The PDK used here is IHP SG13G2 with a modified .lib file: the timing, capacitance and power values were changed, while the .lef, .gds and wire RC files are unchanged. All results below are for the modified .lib, and differ from what the original PDK gives.

[src/rtl/lut_pkg.sv]
// Shared types and constants for the programmable lookup-table engine.
package lut_pkg;

    typedef enum logic [1:0] {
        ST_CFG   = 2'd0,
        ST_RUN   = 2'd1,
        ST_DRAIN = 2'd2
    } state_e;

    localparam int CNT_W = 16;

    function automatic logic [CNT_W-1:0] sat_inc(input logic [CNT_W-1:0] v);
        return (v == {CNT_W{1'b1}}) ? v : v + 1'b1;
    endfunction

endpackage

[src/rtl/lut_table.sv]
// Flip-flop truth-table storage: one synchronous write port, combinational read.
module lut_table #(
    parameter int N_IN  = 3,
    parameter int N_OUT = 1,
    parameter logic [(2**N_IN)*N_OUT-1:0] RST_TABLE = '0
) (
    input  logic             clk,
    input  logic             rst_n,
    input  logic             we,
    input  logic [N_IN-1:0]  waddr,
    input  logic [N_OUT-1:0] wdata,
    input  logic [N_IN-1:0]  raddr,
    output logic [N_OUT-1:0] rdata
);

    logic [(2**N_IN)*N_OUT-1:0] tbl_q;

    always_ff @(posedge clk or negedge rst_n) begin
        if (!rst_n) begin
            tbl_q <= RST_TABLE;
        end else if (we) begin
            tbl_q[int'(waddr)*N_OUT +: N_OUT] <= wdata;
        end
    end

    assign rdata = tbl_q[int'(raddr)*N_OUT +: N_OUT];

endmodule

[src/rtl/lut_engine.sv]
// Configurable LUT evaluator: load the table in CFG, stream vectors through it in RUN,
// and empty the single-entry output register in DRAIN before returning to CFG.
module lut_engine
    import lut_pkg::*;
#(
    parameter int N_IN  = 3,
    parameter int N_OUT = 1,
    parameter logic [(2**N_IN)*N_OUT-1:0] RST_TABLE = '0
) (
    input  logic             clk,
    input  logic             rst_n,
    input  logic             cfg_we,
    input  logic [N_IN-1:0]  cfg_addr,
    input  logic [N_OUT-1:0] cfg_data,
    input  logic             cfg_commit,
    input  logic             cfg_unlock,
    input  logic             in_valid,
    output logic             in_ready,
    input  logic [N_IN-1:0]  in_data,
    output logic             out_valid,
    input  logic             out_ready,
    output logic [N_OUT-1:0] out_data,
    output logic             state_run,
    output logic             cfg_err,
    output logic [15:0]      eval_cnt
);

    state_e           state_q;
    logic             out_valid_q;
    logic [N_OUT-1:0] out_data_q;
    logic             cfg_err_q;
    logic [CNT_W-1:0] cnt_q;
    logic [N_OUT-1:0] lut_rdata;
    logic             xfer;
    logic             out_hs;
    logic             tbl_we;

    // An unlock request closes the input in the same cycle so nothing new enters the output register.
    assign in_ready = (state_q == ST_RUN) && !cfg_unlock && (!out_valid_q || out_ready);
    assign xfer     = in_valid && in_ready;
    assign out_hs   = out_valid_q && out_ready;
    assign tbl_we   = cfg_we && (state_q == ST_CFG);

    lut_table #(
        .N_IN      (N_IN),
        .N_OUT     (N_OUT),
        .RST_TABLE (RST_TABLE)
    ) u_table (
        .clk   (clk),
        .rst_n (rst_n),
        .we    (tbl_we),
        .waddr (cfg_addr),
        .wdata (cfg_data),
        .raddr (in_data),
        .rdata (lut_rdata)
    );

    always_ff @(posedge clk or negedge rst_n) begin
        if (!rst_n) begin
            state_q     <= ST_CFG;
            out_valid_q <= 1'b0;
            out_data_q  <= '0;
            cfg_err_q   <= 1'b0;
            cnt_q       <= '0;
        end else begin
            case (state_q)
                ST_CFG:   if (cfg_commit) state_q <= ST_RUN;
                ST_RUN:   if (cfg_unlock) state_q <= (!out_valid_q || out_ready) ? ST_CFG : ST_DRAIN;
                ST_DRAIN: if (out_ready)  state_q <= ST_CFG;
                default:  state_q <= ST_CFG;
            endcase

            if (xfer) begin
                out_valid_q <= 1'b1;
                out_data_q  <= lut_rdata;
                cnt_q       <= sat_inc(cnt_q);
            end else if (out_hs) begin
                out_valid_q <= 1'b0;
            end

            if (cfg_we && (state_q != ST_CFG)) cfg_err_q <= 1'b1;
        end
    end

    assign out_valid = out_valid_q;
    assign out_data  = out_data_q;
    assign state_run = (state_q == ST_RUN);
    assign cfg_err   = cfg_err_q;
    assign eval_cnt  = cnt_q;

endmodule

[config.mk]
export PLATFORM = ihp-sg13g2
export DESIGN_NAME = lut_engine
export DESIGN_NICKNAME = d
export VERILOG_FILES = /design/src/rtl/lut_pkg.sv /design/src/rtl/lut_table.sv /design/src/rtl/lut_engine.sv
export SDC_FILE = /design/constraint.sdc
export NUM_CORES = 1
export LEC_CHECK = 0
export BUFFER_PORTS_ARGS = -buffer_cell sg13g2_buf_2
export CORE_MARGIN = 20
export CORE_UTILIZATION = 52
export DETAILED_ROUTE_END_ITERATION = 6
export GPL_TIMING_DRIVEN = 0
export LIB_FILES = /design/modified/sg13g2_stdcell_typ_1p20V_25C.lib
export PLACE_DENSITY = 0.8
export SLEW_MARGIN = 30
export SYNTH_ARGS = -nofsm -noshare
export SYNTH_HDL_FRONTEND = slang
export SYNTH_SLANG_ARGS = --single-unit
[constraint.sdc]
create_clock -name clk -period 5.24 [get_ports clk]
set_clock_uncertainty 0.2 [all_clocks]
set_input_delay 1.048 -clock clk [delete_from_list [all_inputs] [get_ports clk]]
set_output_delay 1.048 -clock clk [all_outputs]
set_load 0.01 [all_outputs]
[ihp-sg13g2_excerpts/config.mk]
# From ihp-sg13g2/config.mk (excerpt)
# The design's config.mk overrides what is set with ?=.
export DONT_USE_CELLS += \
sg13g2_lgcp_1 \
sg13g2_sighold \
sg13g2_slgcp_1 \
sg13g2_dfrbp_2
export IO_PLACER_V ?= Metal2
export IO_PLACER_H ?= Metal3
export CORE_MARGIN ?= 17.5
export PLACE_DENSITY ?= 0.65
export MIN_ROUTING_LAYER    ?= Metal2
export MAX_ROUTING_LAYER    ?= Metal5
[ihp-sg13g2_excerpts/tech.lef]
# From ihp-sg13g2/lef/sg13g2_tech.lef (excerpt)
LAYER Metal2
  TYPE ROUTING ;
  DIRECTION VERTICAL ;
  PITCH 0.48 ;
  WIDTH 0.20 ;
END Metal2
LAYER Metal3
  TYPE ROUTING ;
  DIRECTION HORIZONTAL ;
  PITCH 0.42 ;
  WIDTH 0.20 ;
END Metal3
LAYER Metal4
  TYPE ROUTING ;
  DIRECTION VERTICAL ;
  PITCH 0.48 ;
  WIDTH 0.20 ;
END Metal4
LAYER Metal5
  TYPE ROUTING ;
  DIRECTION HORIZONTAL ;
  PITCH 0.42 ;
  WIDTH 0.20 ;
END Metal5
# From ihp-sg13g2/lef/sg13g2_stdcell.lef (excerpt)
SITE CoreSite
  CLASS CORE ;
  SIZE 0.48 BY 3.78 ;
END CoreSite
[ihp-sg13g2_excerpts/setRC.tcl]
# From ihp-sg13g2/setRC.tcl (excerpt)
# kohm/um and pF/um, for estimates until the routed wires are extracted.
set_layer_rc -layer Metal2 -resistance 2.53519E-03 -capacitance 1.69121E-04
set_layer_rc -layer Metal3 -resistance 1.54329E-03 -capacitance 1.82832E-04
set_layer_rc -layer Metal4 -resistance 6.31424E-04 -capacitance 1.66454E-04
set_layer_rc -layer Metal5 -resistance 6.84051E-04 -capacitance 8.57431E-05
set_wire_rc -signal -resistance 2.07259E-03 -capacitance 1.73072E-04
set_wire_rc -clock -resistance 2.48603E-03 -capacitance 1.44812E-04
[ihp-sg13g2_excerpts/modified/cells.lib]
/* modified .lib (not the original values) */
/* An excerpt, not the whole library; the values are the modified ones that the flow read. Cells:
   for some kinds of gate, the type with the most instances after synthesis. It also covers part of
   the worst setup path after synthesis. Some of that path's arcs have their delay table, with only
   the index points near the path's slews and loads. Further tables are examples, with their first
   few index points only. Other cells, attributes and tables are omitted. */
/* /design/modified/sg13g2_stdcell_typ_1p20V_25C.lib (modified) */
library (sg13g2_stdcell_typ_1p20V_25C) {
  delay_model : table_lookup;
  capacitive_load_unit (1,pf);
  leakage_power_unit : "1pW";
  time_unit : "1ns";
  voltage_unit : "1V";
  nom_voltage : 1.2;
  power_lut_template (POWER_7x7ds1) {
    variable_1 : input_transition_time;
    variable_2 : total_output_net_capacitance;
  }
  lu_table_template (TIMING_DELAY_7x7ds1) {
    variable_1 : input_net_transition;
    variable_2 : total_output_net_capacitance;
  }
  power_lut_template (passive_POWER_7x1ds1) {
    variable_1 : input_transition_time;
  }
  cell (sg13g2_a21oi_1) {
    area : 9.072;
    cell_leakage_power : 85.8578;
    pin (Y) {
      direction : "output";
      function : "!((A1*A2)+B1)";
      timing () {
        related_pin : "A1";
        timing_sense : negative_unate;
        timing_type : combinational;
        cell_rise (TIMING_DELAY_7x7ds1) {
          index_1 ("0.0186, 0.0966");
          index_2 ("0.001, 0.0234, 0.039");
          values ( \
            "0.0567613, 0.216231, 0.325171", \
            "0.0879038, 0.255506, 0.364959" \
          );
        }
      }
      internal_power () {
        related_pin : "B1";
        rise_power (POWER_7x7ds1) {
          index_1 ("0.0186, 0.0966, 0.174");
          index_2 ("0.001, 0.0234");
          values ( \
            "0.00209454, 0.00251245", \
            "0.00203902, 0.00228001", \
            "0.00218285, 0.00220851" \
          );
        }
      }
    }
    pin (A1) {
      direction : "input";
      capacitance : 0.00403865;
      rise_capacitance : 0.00400113;
      fall_capacitance : 0.00407617;
    }
    pin (A2) {
      direction : "input";
      capacitance : 0.00408632;
      rise_capacitance : 0.0041484;
      fall_capacitance : 0.00402423;
    }
    pin (B1) {
      direction : "input";
      capacitance : 0.00385691;
      rise_capacitance : 0.00395139;
      fall_capacitance : 0.00376244;
    }
  }
  cell (sg13g2_and4_1) {
    area : 14.5152;
    cell_leakage_power : 110.894;
    pin (X) {
      direction : "output";
      function : "(A*B*C*D)";
      timing () {
        related_pin : "A";
        timing_sense : positive_unate;
        timing_type : combinational;
        cell_rise (TIMING_DELAY_7x7ds1) {
          index_1 ("0.0186, 0.0966");
          index_2 ("0.001, 0.0234");
          values ( \
            "0.182053, 0.31464", \
            "0.230176, 0.363861" \
          );
        }
      }
    }
    pin (A) {
      direction : "input";
      capacitance : 0.00293851;
      rise_capacitance : 0.00292194;
      fall_capacitance : 0.00295509;
    }
    pin (B) {
      direction : "input";
      capacitance : 0.00309478;
      rise_capacitance : 0.00313752;
      fall_capacitance : 0.00305202;
    }
    pin (C) {
      direction : "input";
      capacitance : 0.00308908;
      rise_capacitance : 0.00314336;
      fall_capacitance : 0.00303479;
    }
    pin (D) {
      direction : "input";
      capacitance : 0.00309895;
      rise_capacitance : 0.00316494;
      fall_capacitance : 0.00303294;
    }
  }
  cell (sg13g2_buf_1) {
    area : 7.2576;
    cell_leakage_power : 57.3648;
    pin (X) {
      direction : "output";
      function : "A";
      timing () {
        related_pin : "A";
        timing_sense : positive_unate;
        timing_type : combinational;
        cell_rise (TIMING_DELAY_7x7ds1) {
          index_1 ("0.0186, 0.0966");
          index_2 ("0.001, 0.0234");
          values ( \
            "0.0596411, 0.138378", \
            "0.0995692, 0.179074" \
          );
        }
      }
    }
    pin (A) {
      direction : "input";
      capacitance : 0.00210495;
      rise_capacitance : 0.00213224;
      fall_capacitance : 0.00207767;
    }
  }
  cell (sg13g2_dfrbpq_1) {
    area : 48.9888;
    cell_leakage_power : 362.466;
    pin (Q) {
      direction : "output";
      function : "IQ";
      timing () {
        related_pin : "CLK";
        timing_sense : non_unate;
        timing_type : rising_edge;
        cell_rise (TIMING_DELAY_7x7ds1) {
          index_1 ("0.0186, 0.0966, 0.174");
          index_2 ("0.001, 0.0234, 0.039");
          values ( \
            "0.221963, 0.31461, 0.376118", \
            "0.275314, 0.368777, 0.43045", \
            "0.311764, 0.405055, 0.466713" \
          );
        }
      }
    }
    pin (CLK) {
      direction : "input";
      capacitance : 0.00265889;
      rise_capacitance : 0.00285058;
      fall_capacitance : 0.00243526;
      internal_power () {
        rise_power (passive_POWER_7x1ds1) {
          index_1 ("0.0186, 0.0966, 0.174");
          values ( \
            "0.0134771, 0.0130058, 0.013038" \
          );
        }
      }
    }
    pin (D) {
      direction : "input";
      capacitance : 0.00136284;
      rise_capacitance : 0.00135315;
      fall_capacitance : 0.00137253;
    }
    pin (RESET_B) {
      direction : "input";
      capacitance : 0.00488319;
      rise_capacitance : 0.00489273;
      fall_capacitance : 0.00487524;
    }
    ff (IQ,IQN) {
      clear : "RESET_B'";
      clocked_on : "CLK";
      next_state : "D";
    }
  }
  cell (sg13g2_inv_1) {
    area : 5.4432;
    cell_leakage_power : 25.8313;
    pin (Y) {
      direction : "output";
      function : "!(A)";
      timing () {
        related_pin : "A";
        timing_sense : negative_unate;
        timing_type : combinational;
        cell_rise (TIMING_DELAY_7x7ds1) {
          index_1 ("0.0186, 0.0966, 0.174");
          index_2 ("0.001, 0.0234, 0.039");
          values ( \
            "0.0213873, 0.0882928, 0.133262", \
            "0.0414267, 0.132474, 0.179236", \
            "0.0514377, 0.167471, 0.219686" \
          );
        }
      }
    }
    pin (A) {
      direction : "input";
      capacitance : 0.0031542;
      rise_capacitance : 0.00321112;
      fall_capacitance : 0.00309728;
    }
  }
  cell (sg13g2_mux2_1) {
    area : 18.144;
    cell_leakage_power : 199.535;
    pin (X) {
      direction : "output";
      function : "(!S*A0)+(S*A1)";
      timing () {
        related_pin : "A0";
        timing_sense : positive_unate;
        timing_type : combinational;
        cell_rise (TIMING_DELAY_7x7ds1) {
          index_1 ("0.0186, 0.0966");
          index_2 ("0.001, 0.0234");
          values ( \
            "0.099536, 0.188509", \
            "0.144279, 0.233672" \
          );
        }
      }
      internal_power () {
        related_pin : "S";
        rise_power (POWER_7x7ds1) {
          index_1 ("0.0186, 0.0966, 0.174");
          index_2 ("0.001, 0.0234, 0.039");
          values ( \
            "0.0123444, 0.012862, 0.0128994", \
            "0.0122202, 0.0127116, 0.012791", \
            "0.0121778, 0.0125728, 0.0126566" \
          );
        }
      }
    }
    pin (A0) {
      direction : "input";
      capacitance : 0.00311422;
      rise_capacitance : 0.00316177;
      fall_capacitance : 0.00306665;
    }
    pin (A1) {
      direction : "input";
      capacitance : 0.00323076;
      rise_capacitance : 0.00327813;
      fall_capacitance : 0.0031834;
    }
    pin (S) {
      direction : "input";
      capacitance : 0.00565635;
      rise_capacitance : 0.00570818;
      fall_capacitance : 0.00560451;
    }
  }
  cell (sg13g2_nand3_1) {
    area : 9.072;
    cell_leakage_power : 62.7731;
    pin (Y) {
      direction : "output";
      function : "!(A*B*C)";
      timing () {
        related_pin : "A";
        timing_sense : negative_unate;
        timing_type : combinational;
        cell_rise (TIMING_DELAY_7x7ds1) {
          index_1 ("0.0186, 0.0966, 0.174");
          index_2 ("0.001, 0.0234");
          values ( \
            "0.0327918, 0.114416", \
            "0.0630966, 0.169431", \
            "0.0781344, 0.213149" \
          );
        }
      }
    }
    pin (A) {
      direction : "input";
      capacitance : 0.00394528;
      rise_capacitance : 0.00399456;
      fall_capacitance : 0.00389601;
    }
    pin (B) {
      direction : "input";
      capacitance : 0.004123;
      rise_capacitance : 0.00426743;
      fall_capacitance : 0.00397858;
    }
    pin (C) {
      direction : "input";
      capacitance : 0.00408146;
      rise_capacitance : 0.00424734;
      fall_capacitance : 0.00391558;
    }
  }
  cell (sg13g2_nor2b_1) {
    area : 9.072;
    pin (Y) {
      direction : "output";
      function : "!(A+!B_N)";
      timing () {
        related_pin : "A";
        timing_sense : negative_unate;
        timing_type : combinational;
        cell_fall (TIMING_DELAY_7x7ds1) {
          index_1 ("0.0186, 0.0966");
          index_2 ("0.001, 0.0234, 0.039");
          values ( \
            "0.0244887, 0.082558, 0.121196", \
            "0.0482487, 0.134163, 0.176157" \
          );
        }
      }
    }
    pin (A) {
      direction : "input";
      capacitance : 0.00318659;
      rise_capacitance : 0.00326714;
      fall_capacitance : 0.00310604;
    }
    pin (B_N) {
      direction : "input";
      capacitance : 0.00246986;
      rise_capacitance : 0.00250278;
      fall_capacitance : 0.00243696;
    }
  }
  cell (sg13g2_nor3_1) {
    area : 9.072;
    cell_leakage_power : 59.903;
    pin (Y) {
      direction : "output";
      function : "!(A+B+C)";
      timing () {
        related_pin : "C";
        timing_sense : negative_unate;
        timing_type : combinational;
        cell_rise (TIMING_DELAY_7x7ds1) {
          index_1 ("0.0186, 0.0966, 0.174");
          index_2 ("0.001, 0.0234");
          values ( \
            "0.0615664, 0.286611", \
            "0.0895194, 0.319558", \
            "0.107965, 0.353525" \
          );
        }
      }
    }
    pin (A) {
      direction : "input";
      capacitance : 0.00328197;
      rise_capacitance : 0.00323744;
      fall_capacitance : 0.00332648;
    }
    pin (B) {
      direction : "input";
      capacitance : 0.00329426;
      rise_capacitance : 0.00328379;
      fall_capacitance : 0.00330475;
    }
    pin (C) {
      direction : "input";
      capacitance : 0.00315965;
      rise_capacitance : 0.00324404;
      fall_capacitance : 0.00307526;
    }
  }
  cell (sg13g2_o21ai_1) {
    area : 9.072;
    cell_leakage_power : 84.8488;
    pin (Y) {
      direction : "output";
      function : "!((A1+A2)*B1)";
      timing () {
        related_pin : "A1";
        timing_sense : negative_unate;
        timing_type : combinational;
        cell_rise (TIMING_DELAY_7x7ds1) {
          index_1 ("0.0186, 0.0966");
          index_2 ("0.001, 0.0234");
          values ( \
            "0.0634994, 0.212446", \
            "0.0905809, 0.24323" \
          );
        }
      }
    }
    pin (A1) {
      direction : "input";
      capacitance : 0.00428187;
      rise_capacitance : 0.00439951;
      fall_capacitance : 0.00416423;
    }
    pin (A2) {
      direction : "input";
      capacitance : 0.00424256;
      rise_capacitance : 0.00447998;
      fall_capacitance : 0.00400515;
    }
    pin (B1) {
      direction : "input";
      capacitance : 0.00407623;
      rise_capacitance : 0.00419052;
      fall_capacitance : 0.00396194;
    }
  }
  cell (sg13g2_or2_1) {
    area : 9.072;
    cell_leakage_power : 50.5538;
    pin (X) {
      direction : "output";
      function : "(A+B)";
      timing () {
        related_pin : "A";
        timing_sense : positive_unate;
        timing_type : combinational;
        cell_rise (TIMING_DELAY_7x7ds1) {
          index_1 ("0.0186, 0.0966");
          index_2 ("0.001, 0.0234, 0.039");
          values ( \
            "0.0901867, 0.195746, 0.265238", \
            "0.149649, 0.256045, 0.325622" \
          );
        }
      }
    }
    pin (A) {
      direction : "input";
      capacitance : 0.00338219;
      rise_capacitance : 0.00336924;
      fall_capacitance : 0.00339512;
    }
    pin (B) {
      direction : "input";
      capacitance : 0.00314705;
      rise_capacitance : 0.00321808;
      fall_capacitance : 0.00307602;
    }
  }
  cell (sg13g2_xnor2_1) {
    area : 14.5152;
    cell_leakage_power : 120.756;
    pin (Y) {
      direction : "output";
      function : "!(A^B)";
      timing () {
        related_pin : "A";
        timing_sense : non_unate;
        timing_type : combinational;
        cell_rise (TIMING_DELAY_7x7ds1) {
          index_1 ("0.0186, 0.0966");
          index_2 ("0.001, 0.0234, 0.039");
          values ( \
            "0.0718029, 0.246068, 0.364778", \
            "0.108158, 0.28853, 0.40772" \
          );
        }
      }
    }
    pin (A) {
      direction : "input";
      capacitance : 0.00640884;
      rise_capacitance : 0.00644668;
      fall_capacitance : 0.006371;
    }
    pin (B) {
      direction : "input";
      capacitance : 0.00580067;
      rise_capacitance : 0.00582496;
      fall_capacitance : 0.00577639;
    }
  }
}
Results with the modified .lib:
Yosys cells after proc, flatten, opt, wreduce, memory -nomap -nowiden

Cells that the tools add are included.

Reduce and logical (&&, ||, !) cells: 15
$add $sub $neg: 1
Bitwise gates (word level): 1
$lt $le $gt $ge: 2
Multiplexer cells: 10
Eq/ne operators: 6
Shift-type cells: 1

Operators by type and width:

| cell                                                                         | number |
|---|---|
| 16-bit by 1-bit adder with 16-bit output, second input constant              | 1 |
| 16-bit == test, second input constant                                        | 1 |
| 8-bit bitwise mux                                                            | 1 |
| 2-bit two-way mux                                                            | 4 |
| 8-bit by 4-bit indexed part select with 1-bit output                         | 1 |
| 1-bit logical AND                                                            | 7 |
| 2-bit != test, second input constant                                         | 3 |
| 2-bit case mux with 3 select lines                                           | 1 |
| 3-bit by 4-bit less-than comparator with 1-bit output, second input constant | 1 |
| 2-bit nonzero test                                                           | 2 |
| 1-bit demux with 3-bit select                                                | 1 |
| 3-bit by 1-bit >= comparator with 1-bit output, second input constant        | 1 |
| 1-bit two-way mux                                                            | 3 |
| 3-bit AND reduction                                                          | 1 |
| 2-bit by 1-bit == test with 1-bit output, second input constant              | 1 |
| 2-bit == test, second input constant                                         | 1 |
| 1-bit zero test                                                              | 2 |
| 2-bit zero test                                                              | 1 |
| 2-bit AND reduction                                                          | 1 |
| 1-bit logical OR                                                             | 1 |
| 1-bit inverter                                                               | 1 |

Output and inout bits: 21
Input port bits: 14
Bits in registers: 29
Word-level logic and storage cells: 42

Longest topological paths before layout

Depth in word-level cells: 5
Mapped depth: 5
Gate-level depth less buffers: 4

Cells and area by module

From an unflattened synthesis, not the netlist that was laid out.

Cells, all modules: 132
Area total of the unflattened synthesis: 2621.8 µm²

Modules (own cells, without submodules):

| module     | area each (µm²) | sequential area each (µm²) | times used | cells an instance |
|---|---|---|---|---|
| lut_engine | 1857.9          | 1028.8                     | 1          | 99 |
| lut_table  | 763.9           | 391.9                      | 1          | 33 |

Worst setup path after synthesis

No wires, ideal clock.

Path type: in2out
Start point: input out_ready
End point: output in_ready
Path slack: 2676 ps
Data required time: 3992 ps
Path buffers: 0
Arrival: 1316 ps
Stages on the path: 2
Cell sequence: nor2b_1 > nor3_1

Longest elaborated chain between the ends: 2

RTL lines:

| item               | RTL line         | RTL |
|---|---|---|
| start: declaration | lut_engine.sv:21 | `input logic out_ready,` |
| 1-bit logical OR   | lut_engine.sv:39 | `assign in_ready = (state_q == ST_RUN) && !cfg_unlock && (!out_valid_q \|\| out_ready);` |
| 1-bit logical AND  | lut_engine.sv:39 |  |
| end: declaration   | lut_engine.sv:18 | `output logic in_ready,` |

Every way passes these cells.

Final worst setup path

Same ends and word-level chain as after synthesis.

The excerpt's cells in the synthesized netlist

Instances and area:

| cell             | number | area (µm²) |
|---|---|---|
| dfrbpq_1         | 29     | 1420.7 |
| mux2_1           | 16     | 290.3 |
| a21oi_1          | 14     | 127.0 |
| nand3_1          | 13     | 117.9 |
| inv_1            | 11     | 59.9 |
| nor3_1           | 6      | 54.4 |
| buf_1            | 3      | 21.8 |
| and4_1           | 2      | 29.0 |
| xnor2_1          | 2      | 29.0 |
| o21ai_1          | 2      | 18.1 |
| or2_1            | 2      | 18.1 |
| nor2b_1          | 1      | 9.1 |
| other types (15) | 42     | 471.7 |
| total            | 143    | 2667.2 |

Cell delays on the worst setup path before layout

No wires, ideal clock.

Path type: in2out
Arrival at the input port: 1.0480 ns

Arcs:

| cell    | arc    | edge in and out | input transition (ns) | output load (pF) | cell delay (ns) | output arrival (ns) |
|---|---|---|---|---|---|---|
| nor2b_1 | A -> Y | rise -> fall    | 0.0000                | 0.0158           | 0.0528          | 1.1008 |
| nor3_1  | C -> Y | fall -> rise    | 0.0700                | 0.0142           | 0.2150          | 1.3158 |

Arrival: 1.3158 ns
Data required time: 3.9920 ns
Path slack: 2.6762 ns

Results with the modified .lib:
==> impl_metrics.py <==
metrics = {
    "status": {
        "status": "completed",
    },
    "floorplan": {
        "die-height_um": 112,
        "die-width_um": 112,
        "io_pins": 35,
        "core_um2": 4830,
        "start_util_pct": 55.2,
        "die_area_um2": 12500,
        "std_cell_rows": 18,
        "well_tap_count": 0,
    },
    "logic_synthesis": {
        "postSynthRegisterBits": 29,
        "synth.yosys.warnings": 1,
        "synth_comb_area_leader": "simple AND/OR/NAND/NOR gates",
        "sequential_share_of_the_synthesized_area_pct": 53.3,
        "post_synth_and_or_nand_nor_area_fraction_pct": 22.1,
        "synth_area_per_cell_um2": 18.7,
        "yosys.cell_types.count": 27,
        "syn-num-nets": 157,
        "synth_compound_gate_area_share_pct": 6.39,
        "synth_cells": 143,
        "synthXorXnorAreaFrac_pct": 1.09,
        "synth_mux_area_share_pct": 13.7,
        "synth.cell_area_um2": 2670,
    },
    "pwr": {
        "clkPwrFrac_pct": 18.5,
        "power.density_nw_per_um2": 216,
        "internal_power_uw": 563,
        "pwr-share-seq_pct": 67.0,
        "leak_nw": 95.7,
        "switchingPower_uw": 121,
        "comb_power_share_pct": 14.5,
        "power.share.switching_pct": 17.7,
        "worst_ir_drop_vdd_mv": 2.10,
    },
    "placed_design": {
        "dp.final_hpwl_um": 3920,
        "place.port_buffers": 33,
        "globalplace.congestion": 0.542,
        "post_dp_cell_area_um2": 3020,
    },
    "worst_setup_path": {
        "crit_path_end_kind": "output pin",
        "path_class": "input port to output pin",
        "crit_required_ns": 3.99,
        "crit_arrival_ns": 1.56,
        "path_delay_family": "simple AND/OR/NAND/NOR gates",
        "critical_path_launch_point_type": "input port",
        "crit_path_frequent_cell": "buf_2",
        "worstSetupPathDepth": 4,
        "cpPeakStageDelay_ns": 0.18,
        "timing.critical_path.fanout_max": 4,
        "worst_path_max_delay_cell": "nor3_1",
        "timing.critical_path.cells": "buf_2 > nor2b_1 > nor3_1 > buf_2",
        "cp_num_buf_inv": 2,
        "rr_worst_depth": 6,
    },
    "layout": {
        "final_net_count": 208,
        "area_growth_syn_to_layout_pct": 18.6,
        "fillCellCount": 245,
        "drive_gt1_share_pct": 24.1,
        "final_area_um2": 3160,
        "seqCellArea_um2": 1420,
        "multi_input_area_um2": 1160,
        "antenna_cells": 0,
    },
    "global_routing": {
        "grt_use_total_pct": 5.90,
        "grt.metal3_usage_pct": 8.09,
        "grt_util_metal2_pct": 16.7,
        "first_global_vias": 1231,
        "grt_antenna_before_repair": 0,
        "grt_first_pass_wirelength_um": 7750,
        "pin_count_of_the_biggest_net_entering_global_routing": 9,
        "most_congested_layer_reported_by_global_routing": "Metal2",
        "global_route.overflow_total": 0,
        "globalRoutemetal4Util_pct": 0,
    },
    "clocking": {
        "post_cts_resized": 0,
        "cts_hold_buf": 0,
        "cts_tree": "built",
        "cts_max_path_buffers": 2,
        "path_clk_slew_ns": 0.05,
        "clock-root-buffer": "buf_4",
        "cts_max_level": 3,
        "cts_made_buffers": 9,
        "cts.sinks": 29,
        "post-cts-setup-buffers": 0,
        "worst_skew_pair.late_latency_ns": 0.26,
    },
    "sta": {
        "finalSetupTns_ns": 0,
        "unrepaired_setup_endpoints_after_global_routing": "no",
        "tightest_slew_ns": 0.520,
        "period_share_pct": 53.6,
        "post-route-min-period_ns": 2.81,
        "holdWs_ns": 0.210,
        "achievable-frequency_mhz": 356,
        "hold_violations": 0,
        "drv_fanout": 0,
        "slew_violations": 0,
        "max_slew_margin_pct": 79.3,
        "report.final.setup_viol": 0,
    },
    "route": {
        "vias_per_cell": 6.24,
        "drt.antenna.violating_nets": 0,
        "postRouteWirelength_um": 4950,
        "vias": 1217,
        "avgRoutedWirePerCell_um": 25.4,
        "drcViolationCount": 0,
        "detailedRoute.firstPassIterationCount": 4,
        "drtIter0Drc": 80,
    },
    "hold_path": {
        "timing.hold.worst.class": "register to register",
        "timing.hold.worst_path_depth": 1,
    },
    "job": {
        "max-cap-violations": 0,
    },
}
## registers in the layout, summed over array words and instances (netlist names)
signal	count
state_q	2
cfg_err	1
out_valid	1
u_table.tbl_q	8
out_data	1
eval_cnt	16
## layout by cell type, fill, tap and decap left out, types with 2 or more instances in the layout
| master | n |
|---|---|
| buf_4 | 9 |
| nor4_1 | 2 |
| buf_1 | 10 |
| inv_1 | 14 |
| and2_1 | 2 |
| nand3_1 | 13 |
| buf_2 | 34 |
| nor3_2 | 2 |
| dfrbpq_1 | 29 |
| mux2_1 | 16 |
| o21ai_1 | 2 |
| xnor2_1 | 2 |
| and3_1 | 2 |
| mux4_1 | 2 |
| nand4_1 | 5 |
| nand2_1 | 8 |
| nand2b_1 | 7 |
| nor3_1 | 6 |
| and4_1 | 2 |
| nor2_1 | 5 |
| or2_1 | 2 |
| a21o_1 | 2 |
| a21oi_1 | 14 |
## final timing paths
path	to	slack, ns	startpoint
setup / recovery	in_ready	2.43	out_ready
hold / removal	cfg_err$_DFFE_PN0P_	0.21	cfg_err$_DFFE_PN0P_
setup reg to reg	eval_cnt[13]$_DFFE_PN0P_	3.17	state_q[0]$_DFFE_PN0P_
hold reg to reg	cfg_err$_DFFE_PN0P_	0.21	cfg_err$_DFFE_PN0P_
max in group asynchronous	eval_cnt[11]$_DFFE_PN0P_	3.47	rst_n
min in group asynchronous	u_table.tbl_q[7]$_DFFE_PN0P_	0.98	rst_n
## metrics by stage
stage                     utilization [%]  setup slack, ns  power [mW]  cells
after floorplan                         -             2.68       0.519    143
after global placement               61.4             2.48       0.557    176
after detailed placement             62.4             2.40       0.564    183
after CTS                            65.5             2.44       0.689    195
after global routing                 65.5             2.38       0.710    195
final                                65.5             2.43       0.685    195
## power by group through the flow
stage	Sequential [mW]	Combinational (mW)	Clock (mW)
2_1_floorplan	0.462	0.0573	0
3_3_place_gp	0.462	0.0958	0
3_5_place_dp	0.463	0.101	0
4_1_cts	0.458	0.101	0.130
5_1_grt	0.462	0.109	0.140
6_report	0.459	0.0996	0.126
## routing by layer
layer	up-vias	wire [µm]
Metal5	-	13
Metal2	540	2760
Metal3	43	2020
Metal4	2	159
Metal1	632	-
## cell usage after synthesis
cell / count / area [µm²]
o21ai_1: 2 / 18.1
nand2b_2: 1 / 14.5
mux2_1: 16 / 290
a21o_1: 2 / 25.4
xnor2_1: 2 / 29.0
nand2_1: 8 / 58.1
nor2_1: 5 / 36.3
nor4_1: 2 / 21.8
nand2b_1: 7 / 63.5
a21oi_1: 14 / 127
dfrbpq_1: 29 / 1420
nand3_1: 13 / 118
or2_1: 2 / 18.1
nand4_1: 5 / 54.4
nor2_2: 1 / 10.9
nor3_1: 6 / 54.4
inv_1: 11 / 59.9
and4_1: 2 / 29.0
buf_2: 1 / 9.07
and2_1: 2 / 18.1
and3_1: 2 / 25.4
mux4_1: 2 / 76.2
nor3_2: 2 / 32.7
nand3b_1: 1 / 12.7
or3_1: 1 / 12.7
nor2b_1: 1 / 9.07
buf_1: 3 / 21.8
## area by class of cell
type	count	area share [%]
sequential	29	44.9
multi-input combinational	99	36.5
timing repair buffer	40	11.1
clock buffer	9	4.13
inverter	11	1.89
buffer	4	0.975
clock inverter	3	0.516
## cell families (layout without fill, tap and decap cells)
| group | Yosys count | in the layout |
|---|---|---|
| mux | 18 | 18 |
| compound gates | 18 | 18 |
| flops | 29 | 29 |
| xor+xnor | 2 | 2 |
| buf+inv | 15 | 67 |
| simple gates | 61 | 61 |
Note: power is estimated with default switching activity, not from simulation.
